`config.mk`:
```
export PLATFORM = asap7
export DESIGN_NAME = fir_out_conditioner
export DESIGN_NICKNAME = d
export VERILOG_FILES = /design/src/rtl/fir_cond_pkg.sv /design/src/rtl/sync_fifo.sv /design/src/rtl/fir_out_conditioner.sv
export SDC_FILE = /design/constraint.sdc
export NUM_CORES = 1
export LEC_CHECK = 0
export ABC_AREA = 1
export CELL_PAD_IN_SITES_DETAIL_PLACEMENT = 0
export CELL_PAD_IN_SITES_GLOBAL_PLACEMENT = 1
export CORE_UTILIZATION = 54
export CORNER = WC
export CTS_CLUSTER_SIZE = 25
export DETAILED_ROUTE_END_ITERATION = 8
export DONT_BUFFER_PORTS = 1
export MAX_ROUTING_LAYER = M5
export PLACE_DENSITY = 0.92
export SLEW_MARGIN = 30
export SYNTH_ARGS = -nofsm -noshare
export SYNTH_HDL_FRONTEND = slang
export SYNTH_SLANG_ARGS = --single-unit
```
`constraint.sdc`:
```
# times in ps, capacitances in fF
create_clock -name clk -period 1025 [get_ports clk]
set_clock_uncertainty 20 [all_clocks]
set_input_delay 102.5 -clock clk [delete_from_list [all_inputs] [get_ports clk]]
set_output_delay 102.5 -clock clk [all_outputs]
set_load 2 [all_outputs]
```
`src/rtl/fir_cond_pkg.sv`:
```
// Shared arithmetic helpers for the filter output conditioner:
// rounding right-shift and saturation on a wide signed carrier.
package fir_cond_pkg;

    localparam int OUT_W_DEF = 16;
    localparam int OUT_MAX   = 2 ** (OUT_W_DEF - 1) - 1;
    localparam int OUT_MIN   = -(2 ** (OUT_W_DEF - 1));

    // 64-bit carrier leaves headroom so the rounding add never wraps
    function automatic logic signed [63:0] round_shift(
        input logic signed [63:0] x,
        input int                 sh
    );
        logic signed [63:0] bias;
        bias = 64'sd0;
        if (sh > 0) bias = 64'sd1 <<< (sh - 1);
        return (x + bias) >>> sh;
    endfunction

    function automatic logic signed [63:0] lim_max(input int w);
        return (64'sd1 <<< (w - 1)) - 64'sd1;
    endfunction

    function automatic logic signed [63:0] lim_min(input int w);
        return -(64'sd1 <<< (w - 1));
    endfunction

    function automatic logic clamps(
        input logic signed [63:0] x,
        input int                 w
    );
        return (x > lim_max(w)) || (x < lim_min(w));
    endfunction

    function automatic logic signed [63:0] saturate(
        input logic signed [63:0] x,
        input int                 w
    );
        logic signed [63:0] y;
        y = x;
        if (x > lim_max(w)) y = lim_max(w);
        if (x < lim_min(w)) y = lim_min(w);
        return y;
    endfunction

endpackage

```
`src/rtl/sync_fifo.sv`:
```
// Single-clock FIFO with a registered head word and exact occupancy.
// Push while full is accepted only when a pop frees a slot the same cycle.
module sync_fifo #(
    parameter int WIDTH = 16,
    parameter int DEPTH = 4
) (
    input  logic                     clk,
    input  logic                     reset,
    input  logic                     push,
    input  logic [WIDTH-1:0]         din,
    input  logic                     pop,
    output logic [WIDTH-1:0]         dout,
    output logic                     empty,
    output logic                     full,
    output logic [$clog2(DEPTH):0]   fill
);

    localparam int AW = $clog2(DEPTH);

    logic [WIDTH-1:0] mem [DEPTH];
    logic [AW-1:0]    wr_ptr;
    logic [AW-1:0]    rd_ptr;
    logic [AW:0]      count;
    logic             do_push;
    logic             do_pop;

    assign empty   = (count == '0);
    assign full    = (count == (AW+1)'(DEPTH));
    assign fill    = count;
    assign do_pop  = pop && !empty;
    assign do_push = push && (!full || do_pop);

    always_ff @(posedge clk) begin
        if (do_push) mem[wr_ptr] <= din;
    end

    always_ff @(posedge clk) begin
        if (reset) begin
            wr_ptr <= '0;
            rd_ptr <= '0;
            count  <= '0;
            dout   <= '0;
        end else begin
            if (do_push) wr_ptr <= wr_ptr + AW'(1);
            if (do_pop)  rd_ptr <= rd_ptr + AW'(1);
            case ({do_push, do_pop})
                2'b10:   count <= count + (AW+1)'(1);
                2'b01:   count <= count - (AW+1)'(1);
                default: count <= count;
            endcase
            // head register follows the next oldest entry
            if (do_pop) begin
                if (count > (AW+1)'(1)) dout <= mem[rd_ptr + AW'(1)];
                else if (do_push)       dout <= din;
            end else if (empty && do_push) begin
                dout <= din;
            end
        end
    end

endmodule

```
`src/rtl/fir_out_conditioner.sv`:
```
// Filter output conditioner: decimate, round/shift, saturate, then buffer
// behind a valid/ready FIFO with sticky saturation and overflow flags.
module fir_out_conditioner
    import fir_cond_pkg::*;
#(
    parameter int IN_W       = 32,
    parameter int OUT_W      = 16,
    parameter int SHIFT      = 3,
    parameter int DECIM      = 2,
    parameter int FIFO_DEPTH = 4
) (
    input  logic                            clk,
    input  logic                            reset,
    input  logic signed [IN_W-1:0]          din,
    input  logic                            din_valid,
    output logic signed [OUT_W-1:0]         dout,
    output logic                            dout_valid,
    input  logic                            dout_ready,
    output logic [$clog2(FIFO_DEPTH):0]     fill,
    output logic                            sat_flag,
    output logic                            ovf_flag
);

    localparam int DW = (DECIM > 1) ? $clog2(DECIM) : 1;

    logic [DW-1:0]           dcnt;
    logic                    keep;
    logic                    s1_valid;
    logic signed [IN_W:0]    s1_r;
    logic                    s2_valid;
    logic signed [OUT_W-1:0] s2_d;
    logic                    pq_valid;
    logic signed [OUT_W-1:0] pq_d;
    logic signed [63:0]      r_full;
    logic signed [63:0]      s1_ext;
    logic signed [63:0]      sat_v;
    logic                    s1_clamp;
    logic [OUT_W-1:0]        f_dout;
    logic                    f_empty;
    logic                    f_full;

    assign keep = din_valid && (dcnt == '0);

    always_comb begin
        r_full   = round_shift(64'(din), SHIFT);
        s1_ext   = 64'(s1_r);
        sat_v    = saturate(s1_ext, OUT_W);
        s1_clamp = clamps(s1_ext, OUT_W);
    end

    always_ff @(posedge clk) begin
        if (reset) begin
            dcnt     <= '0;
            s1_valid <= 1'b0;
            s1_r     <= '0;
            s2_valid <= 1'b0;
            s2_d     <= '0;
            pq_valid <= 1'b0;
            pq_d     <= '0;
            sat_flag <= 1'b0;
            ovf_flag <= 1'b0;
        end else begin
            if (din_valid)
                dcnt <= (dcnt == DW'(DECIM - 1)) ? '0 : dcnt + DW'(1);
            s1_valid <= keep;
            if (keep) s1_r <= r_full[IN_W:0];
            s2_valid <= s1_valid;
            if (s1_valid) s2_d <= sat_v[OUT_W-1:0];
            if (s1_valid && s1_clamp) sat_flag <= 1'b1;
            pq_valid <= s2_valid;
            if (s2_valid) pq_d <= s2_d;
            // full FIFO without a pop this cycle drops the sample
            if (pq_valid && f_full && !dout_ready) ovf_flag <= 1'b1;
        end
    end

    sync_fifo #(
        .WIDTH (OUT_W),
        .DEPTH (FIFO_DEPTH)
    ) u_fifo (
        .clk   (clk),
        .reset (reset),
        .push  (pq_valid),
        .din   (pq_d),
        .pop   (dout_ready),
        .dout  (f_dout),
        .empty (f_empty),
        .full  (f_full),
        .fill  (fill)
    );

    assign dout       = signed'(f_dout);
    assign dout_valid = !f_empty;

endmodule

```
Word level (Yosys, flattened, before mapping)
Memories as Yosys holds them, arrays and structs flattened.
Cells that the tools add are included.

storage, ports and cells
  logic and storage cells = 54
  RAM bits = 64
  register bits after elaboration = 91
  memories = 1

cells by class
  bitwise logic cells = 1
  equality and inequality tests = 4
  $lt $le $gt $ge = 3
  reductions and logical operators = 16
  multiplexer cells = 10
  add/sub/neg operators = 6

memory list
  memory      depth  width  rd ports  clocked after Yosys merged registers in  wr ports  line             text
  u_fifo.mem  4      16     1         0                                        1         sync_fifo.sv:20  logic [WIDTH-1:0] mem [DEPTH];

operators by type and width
  cell                                                          count
  two-way mux 16 bit                                            6
  adder 32 x 4 -> 33 bit, second input constant                 1
  > comparator 30 x 16 -> 1 bit, second input constant          1
  less-than comparator 30 x 16 -> 1 bit, second input constant  1
  logical AND 1 bit                                             7
  one-hot mux 3 bit (2 select lines)                            1
  adder 2 x 1 -> 2 bit, second input constant                   2
  nonzero test 2 bit                                            2
  adder 3 x 1 -> 3 bit, second input constant                   1
  == test 3 bit, second input constant                          1
  > comparator 3 x 1 -> 1 bit, second input constant            1
  logical NOT 1 bit                                             3
  logical NOT 3 bit                                             1
  two-way mux 1 bit                                             3
  inequality test 3 x 2 -> 1 bit, second input constant         1
  subtractor 3 x 1 -> 3 bit, second input constant              1
  == test 2 x 1 -> 1 bit, second input constant                 1
  == test 2 bit, second input constant                          1
  logical OR 1 bit                                              2
  AND reduction 2 bit                                           1
  adder 1 bit, second input constant                            1
  NOT 1 bit                                                     1

Logic depth before layout (Yosys ltp)
Gate-level depths: netlist (run 1).

  depth in word-level cells = 8
  mapped depth = 9
  gate-level depth less buffers = 8

Hierarchy
Synthesis (run 1) repeated with hierarchy kept, for this count alone.

unflattened totals
  cells, all modules = 1083
  area total of the unflattened synthesis = 130.885 µm²

by module, submodules not included
  module               area each (µm²)  instances  cells an instance
  sync_fifo            71.996           1          584
  fir_out_conditioner  58.889           1          499

Least setup slack after synthesis (run 1)
No wires, ideal clock.

  path kind = flip-flop to flip-flop
  start point = register u_fifo.count[0] (netlist: u_fifo.fill[0])
  end point = memory u_fifo.mem[0][10]
  path buffers = 1
  setup slack = 616.3 ps
  period minus slack after synthesis = 408.7 ps
  cell stages (with the launch flop) = 6
  setup time = 28.8 ps
  data arrival time = 359.9 ps
  required time = 976.2 ps
  cells stage by stage = DFFHQNx1 AND2x4 AOI21x1 AND3x4 BUFx3 AO21x1

between the ends
  longest elaborated chain between the ends = 7

RTL lines
  what                                         line             text
  start, declared                              sync_fifo.sv:23  logic [AW:0] count;
  start signal, assigned                       sync_fifo.sv:47  2'b10: count <= count + (AW+1)'(1);
  start signal, assigned                       sync_fifo.sv:48  2'b01: count <= count - (AW+1)'(1);
  start signal, assigned                       sync_fifo.sv:49  default: count <= count;
  logical NOT 3 bit                            sync_fifo.sv:27  assign empty = (count == '0);
  logical NOT 1 bit                            sync_fifo.sv:30  assign do_pop = pop && !empty;
  logical AND 1 bit                            sync_fifo.sv:30
  logical OR 1 bit (*)                         sync_fifo.sv:31  assign do_push = push && (!full || do_pop);
  logical AND 1 bit (*)                        sync_fifo.sv:31
  two-way mux 1 bit (*)                        sync_fifo.sv:34  if (do_push) mem[wr_ptr] <= din;
  two-way mux 1 bit (implied by the code) (*)  sync_fifo.sv:34
  end, declared                                sync_fifo.sv:20

Every way passes the cells marked *; elsewhere a longest branch is shown, timed or not.

Worst setup path after layout (run 1)
  start point = register u_fifo.count[2] (netlist: u_fifo.fill[2])
  end point = register u_fifo.dout[13]

between the ends
  longest elaborated chain between the ends = 8

RTL lines
  what                           line             text
  logical NOT 3 bit              sync_fifo.sv:27
  logical NOT 1 bit              sync_fifo.sv:30
  logical AND 1 bit              sync_fifo.sv:30
  logical OR 1 bit               sync_fifo.sv:31
  logical AND 1 bit              sync_fifo.sv:31
  logical AND 1 bit              sync_fifo.sv:55  end else if (empty && do_push) begin
  nonzero test 2 bit (no line)   -
  AND reduction 2 bit (no line)  -
  end signal, assigned           sync_fifo.sv:53  if (count > (AW+1)'(1)) dout <= mem[rd_ptr + AW'(1)];
  end signal, assigned           sync_fifo.sv:54  else if (do_push) dout <= din;
  end signal, assigned           sync_fifo.sv:56  dout <= din;
  end, declared                  sync_fifo.sv:12  output logic [WIDTH-1:0] dout,

Several ways; a longest one is shown, not always the timed one.
A chain may end at the register's enable or synchronous reset.

==> key figures, run 1 <==
Run status
  • Status: completed

Placement
  • Post-placement cell area: 118 µm²
  • Placer congestion estimate: roughly 0.59
  • I/O Buffers: 0
  • Post-DP HPWL: about 1300 µm
  • Pre-CTS WS: 467 ps

Synthesis
  • Syn Area/Cell: 0.124 µm²
  • Mapped Cells: a little under 1000
  • Syn Std Cell Area: approximately 120 µm²
  • Synthesis-stage register bit count: 155
  • Yosys synthesis warning count: 1
  • Main combinational cell family by area after synthesis: simple AND/OR/NAND/NOR gates
  • Synth cell types: 33
  • Post-synthesis compound-gate area fraction: between 20% and 30%
  • Yosys top cell by area: DFFHQNx1
  • XOR/XNOR Fraction of Synth Area: ~2.4%
  • Syn Nets: 1001
  • Post-synthesis adder-cell area fraction: 0%
  • Seq/Total Area, Yosys: a little under two fifths
  • Share of the synthesized area in the top cell type: 37.8%
  • Simple logic cell fraction of the synthesized area: 26.2%
  • Synth top area cells: DFFHQNx1 (38%), NOR2x1 (13%), NAND2x1 (7.6%)

Clock tree
  • Clk buf depth: 2
  • Clk slew on worst S/H paths: 26 ps
  • Postcts setup bufs: 0
  • Clk sinks: roughly 160
  • CTS tree: done
  • CTS buffer count: 17
  • H-tree depth reported by CTS: 4
  • Clock root cell: BUFx4
  • Worst-skew pair later-pin latency: 125 ps

Critical path
  • CP Max Fanout: 22
  • CP max stage cell: DFFHQNx1
  • Critical Path Max Stage Delay: between 100 and 150 ps
  • Crit start category: flip-flop
  • Critical path type: reg -> reg
  • Kind of end point of the critical path: flip-flop
  • CP arrival: a little under 600 ps
  • CP bufs+invs: 1
  • Crit path max-delay family: simple AND/OR/NAND/NOR gates
  • Required time worst endpoint: about 1100 ps
  • Worst path cell trace: NAND2x1 -> AND2x2 -> INVx2 -> OR3x1 -> OAI21x1 -> AOI21x1

Layout
  • Filler instances: between 1000 and 1500
  • Fin nets: slightly above 1000
  • ANT cells: 0
  • Layout area overhead: 7.10%
  • Final Cell Area: ~130 µm²
  • Share of cells above drive strength 1: approximately 22%

Detailed routing
  • Post-DRT Antenna Nets: 0
  • DRT Wirelength: around 1800 µm
  • DRC: 0
  • Wire per inst: around 1.7 µm
  • First-pass detailed-route iteration total: 4
  • Via Count: about 7100
  • Drt via density: 6.44
  • Iter 0 DRT Violations: 84

GRT
  • Global-route wire length before repair: 3030 µm
  • Largest net degree at the start of global routing: 56
  • Number of global-route vias before repair: between 6000 and 7000
  • Total gr overflow: 0
  • Tot GR Track Use: 10.6%

STA
  • Pins over their slew limit: 0
  • Crit path time final: ~510 ps
  • Final worst slack: 517 ps
  • Final worst-path cycle share: between 40% and 50%
  • Slew @ Worst Pin: roughly 210 ps
  • RSZ-0062 raised after global routing: no
  • Max_slew headroom: around a third
  • F_max: ~2 GHz
  • Final setup viols: 0
  • Final Hold Fails: 0
  • Final setup TNS: 0 ps

Die
  • Die Area: ~280 µm²
  • Row cnt: between 50 and 60
  • Starting Density: 55.2%
  • DIE HEIGHT: around 17 µm
  • Core area: approximately 220 µm²
  • Num ports: 58
  • Die Span X: around 17 µm

Min path
  • Hold Crit Class: in -> reg

Pwr
  • Worst vdd ir: ~1.5 mV
  • Leakage: between 1500 and 2000 nW
  • Cell area power density: around 3300 mW/mm²

Flow run
  • Max cap viols: 0
## routing by layer
metal  wire [µm]  up-vias  track usage, %
M1             -     3115               -
M5            30        0            2.01
M2           727     3743            17.8
M4           138       30            2.39
M6             0        0               -
M3           947      252            17.1
M7             0        -               -
## layout make-up
class                           instances  area, µm²  share of cell area, %
Clock buffer                           23       5.12                   4.00
Clock inverter                          9      0.816                  0.638
Inverter                              115       5.16                   4.03
Multi-Input combinational cell        629       62.8                   49.0
Sequential cell                       155       45.2                   35.3
Tap cell                              108       3.15                   2.46
Timing Repair Buffer                   69       5.86                   4.58
## report_power, final
part           total [mW]  internal, mW  leakage (nW)  switching (mW)
Sequential          0.170         0.160           437         0.00935
Clock               0.143        0.0864           121          0.0562
Combinational       0.108        0.0468           964          0.0607
Total               0.421         0.294          1520           0.126
## what timing repair did
item | 4_1_cts | 5_1_grt
endpoints found under the setup margin | 0 | 0
hold buffers | 38 | 15
hold endpoints to repair | 61 | 15
## cell usage after synthesis
library cell / count
AND2x2: 15
AND2x4: 1
AND3x1: 5
AND3x4: 3
AND4x1: 4
AO21x1: 92
AO32x1: 2
AOI211x1: 1
AOI21x1: 47
AOI22x1: 2
BUFx12f: 6
BUFx2: 46
BUFx3: 8
BUFx6f: 6
DFFHQNx1: 155
INVx1: 111
INVx2: 2
INVx3: 1
INVx4: 1
NAND2x1: 104
NAND2x2: 2
NAND3x1: 6
NOR2x1: 174
NOR2x2: 4
NOR3x1: 4
OA211x2: 17
OA21x2: 46
OA22x2: 8
OAI21x1: 55
OR2x2: 1
OR3x1: 18
XNOR2x2: 4
XOR2x2: 14
## worst register-to-register path, stage delays in order, from the launching register on
cell	delay (ps)
DFFHQNx1	129
NAND2x1	58
AND2x2	99
INVx2	88
OR3x1	63
OAI21x1	21
AOI21x1	15
## through the flow
stage | hold WS, ps | total power, mW | instances | util, %
after floorplan | 72.5 | 0.273 | 965 | -
after global placement | 75.0 | 0.276 | 1011 | 53.8
after detailed placement | 74.8 | 0.277 | 1017 | 54.3
after CTS | 0.362 | 0.420 | 1087 | 58.4
after global routing | 0.604 | 0.434 | 1108 | 59.2
final | 6.39 | 0.421 | 1108 | 59.2
## worst paths after layout
path	start	endpoint	slack [ps]	depth (start not counted)
hold reg to reg	s1_r[11]	s2_d[11]	73	3
hold / removal	din[10]	s1_r[7]	6	4
setup reg to reg	u_fifo.fill[2]	u_fifo.dout[13]	517	6
setup / recovery	u_fifo.fill[2]	u_fifo.dout[13]	517	6
## flip-flops by register name, indices dropped and copies added, names as in the netlist
register and cells:
pq_d 16, u_fifo.dout 16, s2_d 16, s2_valid 1, s1_r 30, dcnt 1
u_fifo.fill 3, u_fifo.mem 64, sat_flag 1, u_fifo.rd_ptr 2, pq_valid 1, u_fifo.wr_ptr 2
s1_valid 1, ovf_flag 1
## cells by family (layout without fill, tap and decap cells)
group,Yosys count,count (layout)
AND/OR/NAND/NOR,341,341
AO/OA/AOI/OAI,270,270
buffers and inverters,181,216
flip-flops,155,155
XOR/XNOR,18,18
## layout by cell type (no fill, tap or decap), drive strengths merged
cell | Yosys | final
AO21 | 92 | 92
AND3 | 8 | 8
OAI21 | 55 | 55
OA211 | 17 | 17
NAND2 | 106 | 106
NAND3 | 6 | 6
NOR3 | 4 | 4
OA22 | 8 | 8
XNOR2 | 4 | 4
OR2 | 1 | 1
AOI21 | 47 | 47
BUF | 66 | 92
INV | 115 | 124
OA21 | 46 | 46
AOI22 | 2 | 2
AND2 | 16 | 16
AND4 | 4 | 4
AOI211 | 1 | 1
AO32 | 2 | 2
NOR2 | 178 | 178
XOR2 | 14 | 14
OR3 | 18 | 18
DFFHQN | 155 | 155
(Power assumes the default switching activity.)
==> run 2, diff against run 1 <==
--- a/config.mk
+++ b/config.mk
@@ -8,13 +8,13 @@
 export ABC_AREA = 1
 export CELL_PAD_IN_SITES_DETAIL_PLACEMENT = 0
 export CELL_PAD_IN_SITES_GLOBAL_PLACEMENT = 1
-export CORE_UTILIZATION = 54
+export CORE_UTILIZATION = 46
 export CORNER = WC
 export CTS_CLUSTER_SIZE = 25
 export DETAILED_ROUTE_END_ITERATION = 8
 export DONT_BUFFER_PORTS = 1
 export MAX_ROUTING_LAYER = M5
-export PLACE_DENSITY = 0.92
+export PLACE_DENSITY = 0.84
 export SLEW_MARGIN = 30
 export SYNTH_ARGS = -nofsm -noshare
 export SYNTH_HDL_FRONTEND = slang
==> constraint.sdc (replaced) <==
# times in ps, capacitances in fF
create_clock -name clk -period 450 [get_ports clk]
set_clock_uncertainty 20 [all_clocks]
set_input_delay 45 -clock clk [delete_from_list [all_inputs] [get_ports clk]]
set_output_delay 45 -clock clk [all_outputs]
set_load 2 [all_outputs]
==> run 2 against run 1 <==
  * Die area is 15% higher
  * Highest routed layer unchanged
  * Core utilization down 7.4 points
  * Worst hold slack gained 0.62 ps
  * Clock power up 110%
  * First-iteration DRC count rose by 42%
  * Register-to-register slack worse by 500 ps
  * Largest cell class unchanged
  * Critical path depth unchanged
==> key figures, run 2 (synthesis gave the netlist of run 1 again) <==
Run status
  • Status: completed (unchanged)

STA
  • Final setup viols: 0 (unchanged)
  • Final worst slack: 20.6 ps (was 517 ps)
  • Crit path time final: 429 ps (was 508 ps)
  • Final setup TNS: 0 ps (unchanged)
  • Slew @ Worst Pin: 210 ps (was 211 ps)
  • F_max: 2.33 GHz (was 1.97 GHz)
  • Final worst-path cycle share: 95.4% (was 49.5%)
  • Pins over their slew limit: 0 (unchanged)
  • Final Hold Fails: 0 (unchanged)
  • Max_slew headroom: 34.2% (was 33.9%)
  • RSZ-0062 raised after global routing: no (unchanged)

Die
  • DIE HEIGHT: 18.1 µm (was 16.9 µm)
  • Starting Density: 46.6% (was 55.2%)
  • Num ports: 58 (unchanged)
  • Die Area: 328 µm² (was 285 µm²)
  • Core area: 256 µm² (was 217 µm²)
  • Die Span X: 18.1 µm (was 16.9 µm)
  • Row cnt: 59 (was 54)

Layout
  • Largest register FFs: 64 (unchanged)
  • Commonest non-fill, non-tap cells in the layout: NOR2x1 (174), DFFHQNx1 (154), BUFx2 (136) (was NOR2x1 (174), DFFHQNx1 (154), INVx1 (109))
  • Fin nets: 1096 (was 1023)
  • Biggest regs: u_fifo.mem (64), s1_r (30) (unchanged)
  • ANT cells: 0 (unchanged)
  • Share of cells above drive strength 1: 27.3% (was 22.3%)
  • Largest reg by FF count: u_fifo.mem (unchanged)
  • Fin util: 51.8% (was 59.2%)
  • Layout area overhead: 11.0% (was 7.10%)
  • Final Cell Area: 133 µm² (was 128 µm²)
  • Most common cell after layout, fill and taps aside: NOR2x1 (unchanged)

GRT
  • Global-route wire length before repair: 3190 µm (was 3030 µm)
  • Number of global-route vias before repair: 6984 (was 6619)
  • Largest net degree at the start of global routing: 40 (was 56)
  • Total gr overflow: 0 (unchanged)
  • Tot GR Track Use: 9.62% (was 10.6%)

Critical path
  • CP Max Fanout: 21 (was 22)
  • Origin of the worst setup path: u_fifo.fill[2] (unchanged)
  • Required time worst endpoint: 525 ps (was 1114 ps)
  • Reg-to-reg slack, setup: 21 ps (was 517 ps)
  • Worst path cell trace: NAND2x1 -> AND2x2 -> BUFx2 -> OA21x2 -> OAI21x1 -> AOI21x1 (was NAND2x1 -> AND2x2 -> INVx2 -> OR3x1 -> OAI21x1 -> AOI21x1)
  • Worst reg2reg startpoint: u_fifo.fill[2] (unchanged)
  • Kind of end point of the critical path: flip-flop (unchanged)
  • CP max stage cell: DFFHQNx1 (unchanged)
  • CP arrival: 504 ps (was 597 ps)
  • Crit start category: flip-flop (unchanged)
  • R2R depth: 6 (unchanged)
  • FF-to-FF End: u_fifo.dout[8] (was u_fifo.dout[13])
  • Critical path type: reg -> reg (unchanged)
  • Critical Path Max Stage Delay: 114 ps (was 129 ps)

Pwr
  • Seq pwr share: 40.9% (was 40.4%)
  • Cell area power density: 7110 mW/mm² (was 3290 mW/mm²)
  • Clock share of power: 31.8% (was 33.9%)
  • Worst vdd ir: 3.73 mV (was 1.51 mV)
  • Final Power: 0.943 mW (was 0.421 mW)
  • Switch share: 29.4% (was 30.0%)
  • Leakage: 1580 nW (was 1520 nW)
  • Internal power: 0.664 mW (was 0.294 mW)
  • Combinational group share of total power: 27.3% (was 25.7%)
  • Switch Pwr: 0.277 mW (was 0.126 mW)

Flow run
  • Max cap viols: 0 (unchanged)

Clock tree
  • CTS tree: done (unchanged)
  • Clock root cell: BUFx4 (unchanged)
  • Clk sinks: 155 (unchanged)
  • H-tree depth reported by CTS: 4 (unchanged)
  • Clk slew on worst S/H paths: 23 ps (was 26 ps)
  • Worst-skew pair later-pin latency: 123 ps (was 125 ps)
  • Clk buf depth: 2 (unchanged)
  • CTS buffer count: 17 (unchanged)

Detailed routing
  • Wire per inst: 1.59 µm (was 1.66 µm)
  • Iter 0 DRT Violations: 119 (was 84)
  • WL M4: 106 µm (was 138 µm)
  • WL M2: 834 µm (was 727 µm)
  • Via Count: 7396 (was 7140)
  • Post-DRT Antenna Nets: 0 (unchanged)
  • DRC: 0 (unchanged)
  • First-pass detailed-route iteration total: 4 (unchanged)
  • Drt via density: 6.22 (was 6.44)
  • M3 routed WL: 917 µm (was 947 µm)
  • DRT Wirelength: 1890 µm (was 1840 µm)

Min path
  • Hold depth: 6 (was 4)
  • Hold Crit Endpoint: s1_r[17] (was s1_r[7])
  • Hold Crit Class: in -> reg (unchanged)
  • HP Start: din[20] (was din[10])

Placement
  • Post-DP HPWL: 1330 µm (was 1290 µm)
  • I/O Buffers: 0 (unchanged)
  • Placer congestion estimate: 0.582 (was 0.592)
  • Pre-CTS WS: 18.0 ps (was 467 ps)
  • Post-placement cell area: 118 µm² (about the same)
==> run 2: cell type report <==
cell class	instances	area [µm²]
Clock buffer	27	5.16
Inverter	115	5.13
Tap cell	118	3.44
Clock inverter	3	0.219
Sequential cell	155	45.2
Multi-Input combinational cell	629	62.8
Fill cell	1369	124
Timing Repair Buffer	142	10.8
==> run 2: how the worst max path moves through the flow <==
stage	end	slack, ps	cells past startpoint
floorplan	u_fifo.mem[0][10]	41	5
global placement	u_fifo.mem[3][8]	23	7
detailed placement	u_fifo.mem[3][15]	18	7
CTS	u_fifo.mem[2][7]	10	5
global route	u_fifo.dout[1]	4	7
finish	u_fifo.dout[8]	21	6
==> run 2: routing by layer <==
| layer | GRT usage [%] | vias up | share of wire [%] |
|---|---|---|---|
| M7 | - | - | 0 |
| M6 | - | 0 | 0 |
| M5 | 1.96 | 0 | 1.7 |
| M4 | 1.87 | 29 | 5.6 |
| M3 | 14.7 | 221 | 48 |
| M2 | 17.6 | 3887 | 44 |
| M1 | - | 3259 | - |
==> run 2: what timing repair did <==
item,in CTS,in global routing
hold buffers,121,3
setup buffers,0,2
endpoints found under the setup margin,0,49
endpoints found under the hold margin,74,3
==> run 2: power by group through the flow <==
stage          clock, mW  combinational, mW  sequential, mW
2_1_floorplan          0              0.225           0.394
3_3_place_gp           0              0.236           0.396
3_5_place_dp           0              0.237           0.396
4_1_cts            0.305              0.259           0.386
6_report           0.300              0.258           0.385
5_1_grt            0.315              0.273           0.387
==> run 2: per-stage QoR <==
step / std cells / hold slack (ps)
6_report: 1189 / 7.01
5_1_grt: 1189 / 1.78
4_1_cts: 1184 / 0.896
3_5_place_dp: 1033 / 27.6
3_3_place_gp: 1033 / 27.8
2_1_floorplan: 965 / 28.4
==> run 2: worst max-delay path: cells and delay by family, from the launching register on <==
kind,cells,cell delay (ps)
buf+inv,1,71
simple gates,2,92
compound gates,3,96
flops,1,114
